`src/rtl/adc_serial_responder.sv`:
```
// Transmitter side of the 3-wire serial ADC link: emulates a 12-bit ADCS7476-style
// converter (leading zeros, sample MSB first, then line release) for FPGA loopback.
module adc_serial_responder #(
  parameter int DATA_BITS   = 12,
  parameter int LEAD_ZEROS  = 4,
  parameter int SYNC_STAGES = 2
) (
  input  logic                 clk,
  input  logic                 reset,
  input  logic                 adc_clk,
  input  logic                 adc_cs,
  output logic                 adc_sd,
  output logic                 adc_sd_oe,
  input  logic [DATA_BITS-1:0] sample_in,
  input  logic                 sample_valid,
  input  logic                 pattern_sel,
  output logic                 busy,
  output logic                 frame_done,
  output logic                 aborted
);

  localparam int FRAME_BITS = LEAD_ZEROS + DATA_BITS;
  localparam int CNT_W      = $clog2(FRAME_BITS + 1);

  typedef enum logic [1:0] {
    IDLE,
    SHIFT,
    DONE
  } state_t;

  function automatic logic [FRAME_BITS-1:0] build_frame(input logic [DATA_BITS-1:0] s);
    return {{LEAD_ZEROS{1'b0}}, s};
  endfunction

  state_t                 state;
  logic [CNT_W-1:0]       bit_cnt;
  logic [DATA_BITS-1:0]   hold_reg;
  logic [DATA_BITS-1:0]   ramp;
  logic [FRAME_BITS-1:0]  shreg;
  logic [SYNC_STAGES-1:0] clk_sync;
  logic [SYNC_STAGES-1:0] cs_sync;
  logic                   clk_prev;
  logic                   cs_prev;

  // Synchronizers idle high so that a chip select held low through reset
  // release is seen as a falling edge and starts a frame.
  always_ff @(posedge clk or posedge reset) begin
    if (reset) begin
      clk_sync <= '1;
      cs_sync  <= '1;
      clk_prev <= 1'b1;
      cs_prev  <= 1'b1;
    end else begin
      clk_sync <= {clk_sync[SYNC_STAGES-2:0], adc_clk};
      cs_sync  <= {cs_sync[SYNC_STAGES-2:0], adc_cs};
      clk_prev <= clk_sync[SYNC_STAGES-1];
      cs_prev  <= cs_sync[SYNC_STAGES-1];
    end
  end

  logic                  clk_fall;
  logic                  cs_fall;
  logic                  cs_rise;
  logic                  load_en;
  logic                  shift_en;
  logic [FRAME_BITS-1:0] frame_src;

  assign clk_fall  = clk_prev & ~clk_sync[SYNC_STAGES-1];
  assign cs_fall   = cs_prev & ~cs_sync[SYNC_STAGES-1];
  assign cs_rise   = ~cs_prev & cs_sync[SYNC_STAGES-1];
  assign frame_src = build_frame(pattern_sel ? ramp : hold_reg);
  assign load_en   = (state == IDLE) && cs_fall;
  assign shift_en  = (state == SHIFT) && !cs_rise && clk_fall &&
                     (bit_cnt < CNT_W'(FRAME_BITS));

  // Shift register carries data only; its contents are don't-care outside SHIFT.
  always_ff @(posedge clk) begin
    if (load_en) begin
      shreg <= frame_src;
    end else if (shift_en) begin
      shreg <= shreg << 1;
    end
  end

  always_ff @(posedge clk or posedge reset) begin
    if (reset) begin
      state      <= IDLE;
      bit_cnt    <= '0;
      hold_reg   <= '0;
      ramp       <= '0;
      adc_sd     <= 1'b0;
      adc_sd_oe  <= 1'b0;
      busy       <= 1'b0;
      frame_done <= 1'b0;
      aborted    <= 1'b0;
    end else begin
      frame_done <= 1'b0;
      aborted    <= 1'b0;
      if (sample_valid) begin
        hold_reg <= sample_in;
      end
      case (state)
        IDLE: begin
          if (cs_fall) begin
            adc_sd    <= frame_src[FRAME_BITS-1];
            adc_sd_oe <= 1'b1;
            busy      <= 1'b1;
            bit_cnt   <= CNT_W'(1);
            state     <= SHIFT;
          end
        end
        SHIFT: begin
          // A chip-select rise outranks a clock fall seen in the same cycle.
          if (cs_rise) begin
            adc_sd    <= 1'b0;
            adc_sd_oe <= 1'b0;
            busy      <= 1'b0;
            aborted   <= 1'b1;
            state     <= IDLE;
          end else if (clk_fall) begin
            if (bit_cnt < CNT_W'(FRAME_BITS)) begin
              adc_sd  <= shreg[FRAME_BITS-2];
              bit_cnt <= bit_cnt + 1'b1;
            end else begin
              adc_sd     <= 1'b0;
              adc_sd_oe  <= 1'b0;
              busy       <= 1'b0;
              frame_done <= 1'b1;
              if (pattern_sel) begin
                ramp <= ramp + 1'b1;
              end
              state <= DONE;
            end
          end
        end
        DONE: begin
          if (cs_rise) begin
            state <= IDLE;
          end
        end
        default: state <= IDLE;
      endcase
    end
  end

endmodule

```
`config.mk`:
```
export PLATFORM = asap7
export DESIGN_NAME = adc_serial_responder
export DESIGN_NICKNAME = d
export VERILOG_FILES = /design/src/rtl/adc_serial_responder.sv
export SDC_FILE = /design/constraint.sdc
export NUM_CORES = 1
export LEC_CHECK = 0
export ABC_CLOCK_PERIOD_IN_PS = 890
export BUFFER_PORTS_ARGS = -buffer_cell BUFx2_ASAP7_75t_R
export CAP_MARGIN = 25
export CORE_UTILIZATION = 60
export CORNER = WC
export CTS_CLUSTER_DIAMETER = 40
export DETAILED_ROUTE_END_ITERATION = 6
export GPL_TIMING_DRIVEN = 0
export PLACE_DENSITY_LB_ADDON = 0.3
export SYNTH_ARGS = -nofsm -noshare
export SYNTH_HDL_FRONTEND = slang
export SYNTH_SLANG_ARGS = --single-unit
```
`constraint.sdc`:
```
# times in ps, capacitances in fF
create_clock -name clk -period 890 [get_ports clk]
set_input_delay 89 -clock clk [delete_from_list [all_inputs] [get_ports clk]]
set_output_delay 89 -clock clk [all_outputs]
set_load 2 [all_outputs]
```
; ---- Word level (Yosys, flattened, before mapping)
; Index checks and enable logic that the tools add are counted.
[totals]
register_bits = 56
inputBits = 18
out_inout_bits = 5
word_cells = 77
[classes]
addsub = 2
order_cmp = 1
n_eq_ne = 9
n_mux = 30
bitwise_logic = 8
reduce_logical = 13
[op_table]
columns = cell, n
row1 = 12-bit 2-to-1 mux, 3
row2 = 5-bit 2-to-1 mux, 4
row3 = 1-bit 2-to-1 mux, 14
row4 = "12-bit by 1-bit adder with 12-bit output, second input constant", 1
row5 = 2-bit 2-to-1 mux, 5
row6 = 5-bit one-hot mux with 2 select lines, 1
row7 = 5-bit AND reduction, 2
row8 = "2-bit inequality test, second input constant", 4
row9 = 4-bit AND reduction, 2
row10 = "3-bit inequality test, second input constant", 2
row11 = 2-bit one-hot mux with 3 select lines, 1
row12 = "5-bit by 1-bit adder with 5-bit output, second input constant", 1
row13 = "5-bit less-than comparator, second input constant", 1
row14 = 1-bit inverter, 5
row15 = 1-bit logical AND, 4
row16 = 1-bit one-hot mux with 2 select lines, 2
row17 = 2-bit nonzero test, 2
row18 = 1-bit bitwise AND, 3
row19 = 3-bit AND reduction, 1
row20 = "2-bit by 1-bit equality test with 1-bit output, second input constant", 1
row21 = "2-bit equality test, second input constant", 1
row22 = 2-bit zero test, 1
row23 = "2-bit by 1-bit inequality test with 1-bit output, second input constant", 1
row24 = 1-bit zero test, 1

; ---- Depth between registers and ports, before layout
; Gate-level depths: netlist (run 1).
[logic_depth]
depth_word = 8
depth_mapped = 8
mapped_depth_nobuf = 5

; ---- Worst setup path after synthesis (run 1)
; OpenSTA, ideal clock, no wires.
[synth_timing]
path_kind = register to register
start = register ramp[0]
end = register ramp[11]
arrival_ps = 425.5
required_ps = 855.8
path_slack_ps = 430.2
stages_incl_launch_ff = 6
n_path_buf = 0
cell_sequence = DFFASRHQNx1 OR3x1 OR5x1 OR4x1 OR3x1 XOR2x2
[synth_via]
elab_chain_len = 1
[synth_rtl]
columns = item, line_no
row1 = start: declaration, 38  ; logic [DATA_BITS-1:0] ramp;
row2 = start signal: assignment, 130  ; ramp <= ramp + 1'b1;
row3 = 12-bit by 1-bit adder with 12-bit output, 130
; Every way passes these cells.
; A chain may end at the register's enable or synchronous reset.

; ---- Final worst setup path (run 1)
; Same ends and word-level chain as after synthesis.

==> results of run 1 <==
per-layer routing:
metal / vias up / routed length, µm / share of wire, % / GRT usage, %
M1: 980 / - / - / -
M7: - / 0 / 0 / 0
M2: 1350 / 215 / 36 / 16.5
M3: 119 / 313 / 53 / 16.4
M4: 15 / 53 / 9.0 / 2.49
M6: 0 / 0 / 0 / 0
M5: 0 / 10 / 1.7 / 1.70
layout make-up:
cell class | instances | area [µm²]
buffer | 18 | 1.47
clock buffer | 5 | 0.365
clock inverter | 3 | 0.277
fill | 338 | 17.3
inverter | 23 | 1.04
multi-input combinational | 160 | 16.5
sequential | 56 | 19.9
tap | 58 | 1.69
tie | 41 | 1.79
timing repair buffer | 28 | 2.30
cells in the mapped netlist (4+ instances only):
library cell / instances
AND2x2: 16
AND3x1: 4
AO21x1: 21
AOI21x1: 13
BUFx2: 11
BUFx3: 5
DFFASRHQNx1: 41
DFFHQNx1: 15
INVx1: 22
NAND2x1: 19
OA211x2: 17
OA21x2: 16
OAI21x1: 5
OR2x2: 11
OR3x1: 9
OR4x1: 6
OR5x1: 4
XOR2x2: 10
kinds of logic (layout without fill, tap and decap cells):
kind of cell    after synthesis  in the layout
other cells                   1             41
flops                        56             56
xor+xnor                     11             11
simple gates                 75             75
buf+inv                      41             77
compound gates               74             74
metrics by stage:
stage	total power, mW	instance area (µm²)	hold slack (ps)
CTS	0.190	45.2	5.28
floorplan	0.155	40.7	67.2
detailed placement	0.166	44.4	68.0
finish	0.189	45.3	6.06
global route	0.196	45.3	0.596
global placement	0.164	44.0	68.9
path summary, 6_finish.rpt:
path / startpoint / end / slack, ps / cells past startpoint
worst min register to register: cs_sync[0] / cs_sync[1] / 64 / 1
worst max register to register: ramp[0] / ramp[11] / 397 / 5
worst min-delay path: adc_clk / clk_sync[0] / 6 / 2
min in group asynchronous: reset / aborted / 24 / 3
max in group asynchronous: reset / cs_prev / 751 / 4
worst max-delay path: ramp[0] / ramp[11] / 397 / 5
power breakdown:
part	leakage [nW]	total, mW	internal (mW)	switching, mW
Clock	9.31	0.0256	0.00641	0.0192
Sequential	155	0.0901	0.0779	0.0121
Combinational	299	0.0737	0.0395	0.0339
==> qor.csv, run 1 <==
stage;metric;value;unit
status;status;finished, final reports clean;
timing;Slew Viols, Final;0;
synthesis;cell taking the most area after synthesis;DFFASRHQNx1;
worst_setup_path;max incr delay on CP;138;ps
worst_setup_path;Critical-path top delay cell;DFFASRHQNx1;
cells_and_area;commonest cells after routing, fill and taps aside;BUFx2, DFFASRHQNx1, TIEHIx1;
timing;RSZ-0062 raised after global routing;false;
place;Buffers on Ports;22;
worst_setup_path;CP Data Required Time;964;ps
timing;setup tns final;0;ps
floorplan;CORE AREA;62.6;µm²
clock_network;clock slew at reported path FFs;83;ps
synthesis;largest family of logic cells by synthesized area;compound AO/OA/AOI/OAI gates;
timing;worst-margin pin slew;91.6;ps
route;DRC Markers;0;
worst_setup_path;Arrival @ worst endpoint;566;ps
synthesis;Post-Syn Instances;258;
cells_and_area;antenna cells;0;
place;GP Congestion;0.519;
worst_setup_path;buffers and inverters on the worst path;0;
worst_hold_path;Hold WC Path Type;in2reg;
synthesis;Async SR Flop Fraction;73.2;%
route;DR vias/cell;6.29;
synthesis;ys flop type;DFFASRHQNx1;
timing;Final setup viols;0;
synthesis;register bit total from synthesis;56;
cells_and_area;Final #Nets;351;
timing;max_slew headroom;71.4;%
power_and_ir_drop;Peak VDD IR;1.15;mV
synthesis;Cell variety after synth;27;
power_and_ir_drop;Leakage;464;nW
timing;fin crit share;55.4;%
worst_setup_path;Crit path max-delay family;simple AND/OR/NAND/NOR gates;
synthesis;synthesized area per cell;0.151;µm²
clock_network;CTS max path bufs;2;
synthesis;post-synthesis simple-gate area fraction;17.6;%
clock_network;clock root buffer;BUFx2;
power_and_ir_drop;power density over the cells;4180;nW/µm²
synthesis;adder-cell share of the synthesized area;0;%
global_routing;GRT Residual Overflow;0;
clock_network;post-CTS setup buffer count;0;
clock_network;Hold Buf Count CTS;3;
floorplan;die span in x;10.1;µm
route;First DRT Iteration DRCs;49;
cells_and_area;area grow syn2layout;16.4;%
synthesis;post-synth top area share;39.9;%
global_routing;largest net degree at the start of global routing;19;
synthesis;sequential fraction of the synthesis area;51.2;%
timing;f_max;2.03;GHz
place;hpwl dp;454;µm
floorplan;Core Rows;29;
place;dpl cells;380;
worst_setup_path;crit start category;flip-flop;
cells_and_area;Final Non-Filler Cells;392;
clock_network;post-CTS sizing;0;
cells_and_area;fin util;72.4;%
worst_setup_path;worst-path maximum fanout;6;
worst_setup_path;Crit Path Class;reg2reg;
global_routing;first-pass GRT wire length;1.01;mm
timing;final worst slack;397;ps
cells_and_area;flip-flop count of the largest register after layout;15;
cells_and_area;fraction of layout cells with a size suffix above 1;38.0;%
timing;min Tclk post-route;493;ps
route;first-pass detailed-route iteration total;4;
run;max cap viols;0;
clock_network;CTS Sinks;56;
floorplan;die area;101;µm²
place;placement-stage worst setup slack;408;ps
synthesis;top cells by area, synth;DFFASRHQNx1, DFFHQNx1, OA211x2;
synthesis;XOR/XNOR Fraction of Synth Area;4.53;%
global_routing;vias in the first global route;2272;
floorplan;IO Count;23;
global_routing;gr usage total;7.64;%
route;final WL;592;µm
route;via count;2464;
timing;final hold violation count;0;
route;antenna-violating nets left;0;
timing;clk_skew;12.1;ps
clock_network;Clk Latency, worst-skew pair;92;ps
worst_setup_path;critical path, cell by cell;OR3x1 -> OR5x1 -> OR4x1 -> OR3x1 -> XOR2x2;
clock_network;Clock H-tree levels;2;
synthesis;synthesized area;38.9;µm²
synthesis;Yosys warning count;1;
clock_network;CTS tree;built;
synthesis;post-synthesis compound-gate area fraction;20.2;%
route;wire length per cell;1.51;µm
floorplan;Die H;10.1;µm
clock_network;CTS buffer count;5;
worst_setup_path;CP endpoint kind;flip-flop;
cells_and_area;commonest non-fill, non-tap cell in the layout;BUFx2;
worst_setup_path;CP dominant cell by count;OR3x1;
floorplan;initial core utilization;62.2;%
(Power assumes the default switching activity.)
==> inputs of run 2 (changes only) <==
--- a/config.mk
+++ b/config.mk
@@ -5,10 +5,10 @@
 export SDC_FILE = /design/constraint.sdc
 export NUM_CORES = 1
 export LEC_CHECK = 0
-export ABC_CLOCK_PERIOD_IN_PS = 890
+export ABC_CLOCK_PERIOD_IN_PS = 410
 export BUFFER_PORTS_ARGS = -buffer_cell BUFx2_ASAP7_75t_R
 export CAP_MARGIN = 25
-export CORE_UTILIZATION = 60
+export CORE_UTILIZATION = 54
 export CORNER = WC
 export CTS_CLUSTER_DIAMETER = 40
 export DETAILED_ROUTE_END_ITERATION = 6
==> constraint.sdc (replaced) <==
# times in ps, capacitances in fF
create_clock -name clk -period 410 [get_ports clk]
set_input_delay 41 -clock clk [delete_from_list [all_inputs] [get_ports clk]]
set_output_delay 41 -clock clk [all_outputs]
set_load 2 [all_outputs]
==> run 2 against run 1 <==
Against the previous run: the run now ends with setup timing unresolved; cell area increased by 11%; sequential power rose by 110%; sequential cell count unchanged; setup slack got worse by 430 ps; combinational power up 150%; clock power increased to 3.1 times the previous value; first-iteration DRC count is 73% higher; maximum frequency grew 10%; final cell count rose by 14%; die area up 8.8%; power grew 140%.
==> qor.csv, run 2 (synthesis gave the netlist of run 1 again) <==
stage;metric;value;unit;change
clock_network;CTS Sinks;56;;unchanged
cells_and_area;commonest cells after routing, fill and taps aside;BUFx2, DFFASRHQNx1, TIEHIx1;;unchanged
timing;Final setup viols;23;;was 0
clock_network;clock root buffer;BUFx2;;unchanged
timing;min Tclk post-route;446;ps;was 493 ps
place;placement-stage worst setup slack;-61.1;ps;was 408 ps
cells_and_area;Layout fillers;323;;was 338
place;dpl cells;384;;was 380
global_routing;first-pass GRT wire length;1.20;mm;was 1.01 mm
worst_setup_path;Reg2Reg Capture Point;ramp[5];;was ramp[11]
timing;setup tns final;-546;ps;was 0 ps
route;final WL;711;µm;was 592 µm
floorplan;CORE AREA;70.5;µm²;was 62.6 µm²
run;max cap viols;0;;unchanged
power_and_ir_drop;power density over the cells;9080;nW/µm²;was 4180 nW/µm²
clock_network;CTS tree;built;;unchanged
cells_and_area;final instance area;50.1;µm²;was 45.3 µm²
worst_hold_path;Hold WC Path Type;in2async;;was in2reg
floorplan;Die H;10.5;µm;was 10.1 µm
global_routing;largest net degree at the start of global routing;21;;was 19
cells_and_area;Final Non-Filler Cells;446;;was 392
global_routing;vias in the first global route;2681;;was 2272
place;GP Congestion;0.531;;was 0.519
global_routing;gr usage total;8.32;%;was 7.64%
cells_and_area;fraction of layout cells with a size suffix above 1;46.9;%;was 38.0%
place;Post-Place Cell Area;44.6;µm²;was 44.4 µm²
worst_setup_path;CP startpoint;cs_sync[1];;was ramp[0]
route;wire length per cell;1.59;µm;was 1.51 µm
worst_setup_path;Arrival @ worst endpoint;512;ps;was 566 ps
worst_setup_path;FF-to-FF Start;cs_sync[1];;was ramp[0]
place;hpwl dp;477;µm;was 454 µm
worst_setup_path;crit path capture;ramp[5];;was ramp[11]
cells_and_area;fin util;71.0;%;was 72.4%
cells_and_area;Final #Nets;401;;was 351
power_and_ir_drop;Overall Power;0.455;mW;was 0.189 mW
clock_network;CTS buffer count;5;;unchanged
worst_setup_path;CP Data Required Time;476;ps;was 964 ps
worst_setup_path;R2R Setup Slk;-36;ps;was 397 ps
timing;max_slew headroom;69.8;%;was 71.4%
clock_network;Clock H-tree levels;2;;unchanged
power_and_ir_drop;Leakage;550;nW;was 464 nW
cells_and_area;Multi-input gate area;16.5;µm²;about the same
floorplan;Core Rows;31;;was 29
route;antenna-violating nets left;0;;unchanged
worst_setup_path;Worst R2R Path Depth;6;;was 5
worst_setup_path;CP endpoint kind;flip-flop;;unchanged
route;via count;2709;;was 2464
route;DRC Markers;0;;unchanged
place;Buffers on Ports;22;;unchanged
route;first-pass detailed-route iteration total;4;;unchanged
route;DR vias/cell;6.07;;was 6.29
cells_and_area;flip-flop count of the largest register after layout;15;;unchanged
cells_and_area;area grow syn2layout;28.7;%;was 16.4%
global_routing;GRT Residual Overflow;0;;unchanged
timing;f_max;2.24;GHz;was 2.03 GHz
status;status;finished with violations;;was finished, final reports clean
floorplan;IO Count;23;;unchanged
timing;final hold violation count;0;;unchanged
clock_network;clock slew at reported path FFs;77;ps;was 83 ps
timing;RSZ-0062 raised after global routing;true;;was false
worst_setup_path;worst-path maximum fanout;5;;was 6
clock_network;Clk Latency, worst-skew pair;91;ps;was 92 ps
timing;worst hold margin;5.00;ps;was 6.06 ps
status;failing checks;setup timing;;
timing;fin crit share;109;%;was 55.4%
clock_network;CTS max path bufs;2;;unchanged
route;First DRT Iteration DRCs;85;;was 49
floorplan;initial core utilization;55.2;%;was 62.2%
timing;worst-margin pin slew;96.6;ps;was 91.6 ps
timing;final worst slack;-36.1;ps;was 397 ps
floorplan;die span in x;10.5;µm;was 10.1 µm
cells_and_area;antenna cells;0;;unchanged
worst_setup_path;Crit Path Class;reg2reg;;unchanged
timing;clk_skew;10.4;ps;was 12.1 ps
floorplan;die area;110;µm²;was 101 µm²
worst_setup_path;crit start category;flip-flop;;unchanged
cells_and_area;commonest non-fill, non-tap cell in the layout;BUFx2;;unchanged
power_and_ir_drop;Peak VDD IR;3.30;mV;was 1.15 mV
timing;Slew Viols, Final;0;;unchanged
cells_and_area;register area;19.9;µm²;unchanged
-- run 2: cell types whose count changed in the layout (fill, tap and decap cells not counted), sizes merged --
cell	before	now
BUF	51	103
INV	26	24
-- run 2: worst min-delay path by stage --
| stage | from | to | slack (ps) | depth (start not counted) |
|---|---|---|---|---|
| after floorplan | adc_clk | clk_sync[0] | 22 | 0 |
| after global placement | adc_cs | cs_sync[0] | 48 | 1 |
| after detailed placement | adc_cs | cs_sync[0] | 48 | 1 |
| after CTS | reset | aborted | 6 | 4 |
| after global routing | reset | aborted | 3 | 4 |
| final | reset | aborted | 5 | 4 |
-- run 2: cell type report --
| type | count | area share (%) |
|---|---|---|
| Sequential cell | 56 | 39.8 |
| Timing Repair Buffer | 80 | 12.5 |
| Inverter | 23 | 2.10 |
| Clock inverter | 1 | 0.146 |
| Clock buffer | 7 | 2.01 |
| Multi-Input combinational cell | 160 | 32.9 |
| Tie cell | 41 | 3.58 |
| Tap cell | 62 | 3.61 |
| Buffer | 16 | 3.32 |
-- run 2: metal layers --
layer / track usage [%] / share of wire, % / vias up / wire length, µm
M1: - / - / 1080 / -
M2: 17.4 / 35 / 1481 / 250
M3: 18.9 / 55 / 130 / 394
M4: 1.98 / 7.2 / 18 / 51
M5: 1.91 / 2.1 / 0 / 15
M6: 0 / 0 / 0 / 0
M7: 0 / 0 / - / 0
-- run 2: timing repair --
item | 4_1_cts | 5_1_grt
gates cloned | 2 | 1
hold buffers | 32 | 0
gates resized for setup | 7 | 8
hold endpoints to repair | 24 | 0
setup buffers | 17 | 4
pin swaps | 4 | 15
setup endpoints to repair | 28 | 27
-- run 2: critical path, cell delays in order, from the launching register on --
cell,delay (ps)
DFFASRHQNx1,118
INVx2,31
AOI22x1,28
OR5x1,97
BUFx6f,41
OR4x1,54
XOR2x2,51
-- run 2: power by group --
group	switching, mW	internal [mW]
Combinational	0.0839	0.0997
Clock	0.0402	0.0381
Sequential	0.0232	0.169
==> inputs of run 3 (changes only) <==
--- a/config.mk
+++ b/config.mk
@@ -10,6 +10,7 @@
 export CAP_MARGIN = 25
 export CORE_UTILIZATION = 54
 export CORNER = WC
+export CTS_BUF_LIST = BUFx16f_ASAP7_75t_R
 export CTS_CLUSTER_DIAMETER = 40
 export DETAILED_ROUTE_END_ITERATION = 6
 export GPL_TIMING_DRIVEN = 0
==> run 3 against run 2 <==
Against the previous run: the run still ends with setup timing unresolved; sequential power barely moved; routed wire length down 2.7%; core utilization fell by 0.54 points; setup slack gained 9.8 ps; clock power up 61%; power up 12%.
==> qor.csv, run 3 (synthesis gave the netlist of run 1 again) <==
stage;metric;value;unit;change
status;status;finished with violations;;unchanged
status;failing checks;setup timing;;unchanged
floorplan;die span in x;10.5;µm;unchanged
cells_and_area;Final Non-Filler Cells;427;;was 446
route;final WL;692;µm;was 711 µm
timing;final hold violation count;0;;unchanged
timing;min Tclk post-route;436;ps;was 446 ps
clock_network;CTS Sinks;56;;unchanged
power_and_ir_drop;Switch Pwr;0.155;mW;was 0.147 mW
cells_and_area;final instance area;49.7;µm²;was 50.1 µm²
worst_setup_path;crit start category;flip-flop;;unchanged
route;first-pass detailed-route iteration total;3;;was 4
worst_setup_path;Arrival @ worst endpoint;462;ps;was 512 ps
floorplan;Core Rows;31;;unchanged
clock_network;CTS max path bufs;2;;unchanged
cells_and_area;Multi-input gate area;16.5;µm²;about the same
cells_and_area;antenna cells;0;;unchanged
global_routing;vias in the first global route;2498;;was 2681
worst_setup_path;worst-path maximum fanout;9;;was 5
timing;f_max;2.29;GHz;was 2.24 GHz
cells_and_area;commonest non-fill, non-tap cell in the layout;BUFx2;;unchanged
clock_network;CTS tree;built;;unchanged
place;dpl cells;384;;unchanged
global_routing;largest net degree at the start of global routing;21;;unchanged
power_and_ir_drop;Overall Power;0.510;mW;was 0.455 mW
global_routing;gr usage total;7.75;%;was 8.32%
cells_and_area;area grow syn2layout;27.7;%;was 28.7%
clock_network;clock root buffer;BUFx16f;;was BUFx2
place;GP Congestion;0.531;;unchanged
clock_network;CTS buffer count;5;;unchanged
timing;fin crit share;106;%;was 109%
power_and_ir_drop;internal power;0.355;mW;was 0.307 mW
timing;clk_skew;3.65;ps;was 10.4 ps
floorplan;initial core utilization;55.2;%;unchanged
timing;Final setup viols;17;;was 23
floorplan;die area;110;µm²;unchanged
worst_setup_path;CP endpoint kind;flip-flop;;unchanged
route;First DRT Iteration DRCs;81;;was 85
cells_and_area;flip-flop count of the largest register after layout;15;;unchanged
route;DRC Markers;0;;unchanged
cells_and_area;Final #Nets;382;;was 401
worst_setup_path;Crit Path Class;reg2reg;;unchanged
route;via count;2667;;was 2709
floorplan;CORE AREA;70.5;µm²;unchanged
power_and_ir_drop;Peak VDD IR;3.28;mV;was 3.30 mV
cells_and_area;fraction of layout cells with a size suffix above 1;44.4;%;was 46.9%
place;hpwl dp;477;µm;unchanged
timing;setup tns final;-218;ps;was -546 ps
place;Buffers on Ports;22;;unchanged
timing;final worst slack;-26.3;ps;was -36.1 ps
global_routing;GRT Residual Overflow;0;;unchanged
route;antenna-violating nets left;0;;unchanged
worst_setup_path;CP Data Required Time;436;ps;was 476 ps
floorplan;Die H;10.5;µm;unchanged
floorplan;IO Count;23;;unchanged
worst_hold_path;Hold WC Path Type;in2async;;unchanged
run;max cap viols;0;;unchanged
timing;Slew Viols, Final;0;;unchanged
route;wire length per cell;1.62;µm;was 1.59 µm
cells_and_area;Layout fillers;306;;was 323
power_and_ir_drop;Net Sw Frac;30.3;%;was 32.4%
global_routing;first-pass GRT wire length;1.12;mm;was 1.20 mm
timing;max_slew headroom;70.5;%;was 69.8%
clock_network;Clock H-tree levels;2;;unchanged
route;DR vias/cell;6.25;;was 6.07
timing;RSZ-0062 raised after global routing;true;;unchanged
place;Post-Place Cell Area;44.6;µm²;unchanged
clock_network;Clk Latency, worst-skew pair;57;ps;was 91 ps
power_and_ir_drop;Leakage;562;nW;was 550 nW
cells_and_area;register area;19.9;µm²;unchanged
power_and_ir_drop;power density over the cells;10300;nW/µm²;was 9080 nW/µm²
power_and_ir_drop;Clock power frac;24.7;%;was 17.2%
clock_network;clock slew at reported path FFs;18;ps;was 77 ps
power_and_ir_drop;power share of the combinational group;37.3;%;was 40.5%
timing;worst-margin pin slew;94.5;ps;was 96.6 ps
cells_and_area;commonest cells after routing, fill and taps aside;BUFx2, DFFASRHQNx1, TIEHIx1;;unchanged
power_and_ir_drop;sequential power share;38.1;%;was 42.3%
[run 3: worst max-delay path, stage by stage (launching register included)]
cell	delay [ps]
DFFASRHQNx1	113
AND2x2	51
OR5x1	91
BUFx6f	42
OR4x1	55
XOR2x2	52
[run 3: through the flow]
| stage | setup slack, ps | util, % | hold WS [ps] |
|---|---|---|---|
| floorplan | -37.7 | - | 22.1 |
| global placement | -57.1 | 62.7 | 47.7 |
| detailed placement | -61.1 | 63.3 | 48.0 |
| CTS | -25.4 | 68.6 | 4.43 |
| global route | -31.4 | 70.5 | 5.47 |
| finish | -26.3 | 70.5 | 2.62 |
[run 3: layer usage]
metal | vias to the layer above | routed length (µm) | part of all wire (%) | global-route usage [%]
M1 | 1042 | - | - | -
M2 | 1465 | 243 | 35 | 16.4
M3 | 140 | 379 | 55 | 17.2
M4 | 20 | 54 | 7.8 | 2.31
M5 | 0 | 15 | 2.2 | 1.57
M6 | 0 | 0 | 0 | 0
M7 | - | 0 | 0 | 0
[run 3: what timing repair did]
item,CTS,global route
setup endpoints to repair,24,27
setup buffers,16,17
resized for setup,6,10
hold buffers,2,0
pin swaps,6,16
cloned,1,1
hold endpoints to repair,2,0
[run 3: power groups by stage]
stage | Sequential (mW) | Clock, mW | Combinational, mW
finish | 0.194 | 0.126 | 0.190
global route | 0.196 | 0.131 | 0.198
CTS | 0.194 | 0.127 | 0.177
detailed placement | 0.200 | 0 | 0.161
global placement | 0.200 | 0 | 0.157
floorplan | 0.196 | 0 | 0.141
[run 3: worst paths after layout]
kind	start	to	slack (ps)	depth (start not counted)
setup / recovery	cs_prev	ramp[9]	-26	5
hold / removal	reset	aborted	3	2
setup reg to reg	cs_prev	ramp[9]	-26	5
hold reg to reg	cs_sync[0]	cs_sync[1]	68	1
max in group asynchronous	reset	cs_sync[0]	304	3
min in group clk	adc_clk	clk_sync[0]	12	2
[run 3: final cells by class]
type	count	share of cell area [%]
clock inverter	2	0.264
timing repair buffer	61	10.3
inverter	23	2.11
tap	62	3.64
tie	41	3.61
sequential	56	40.1
multi-input combinational	160	33.2
buffer	16	2.90
clock buffer	6	3.87
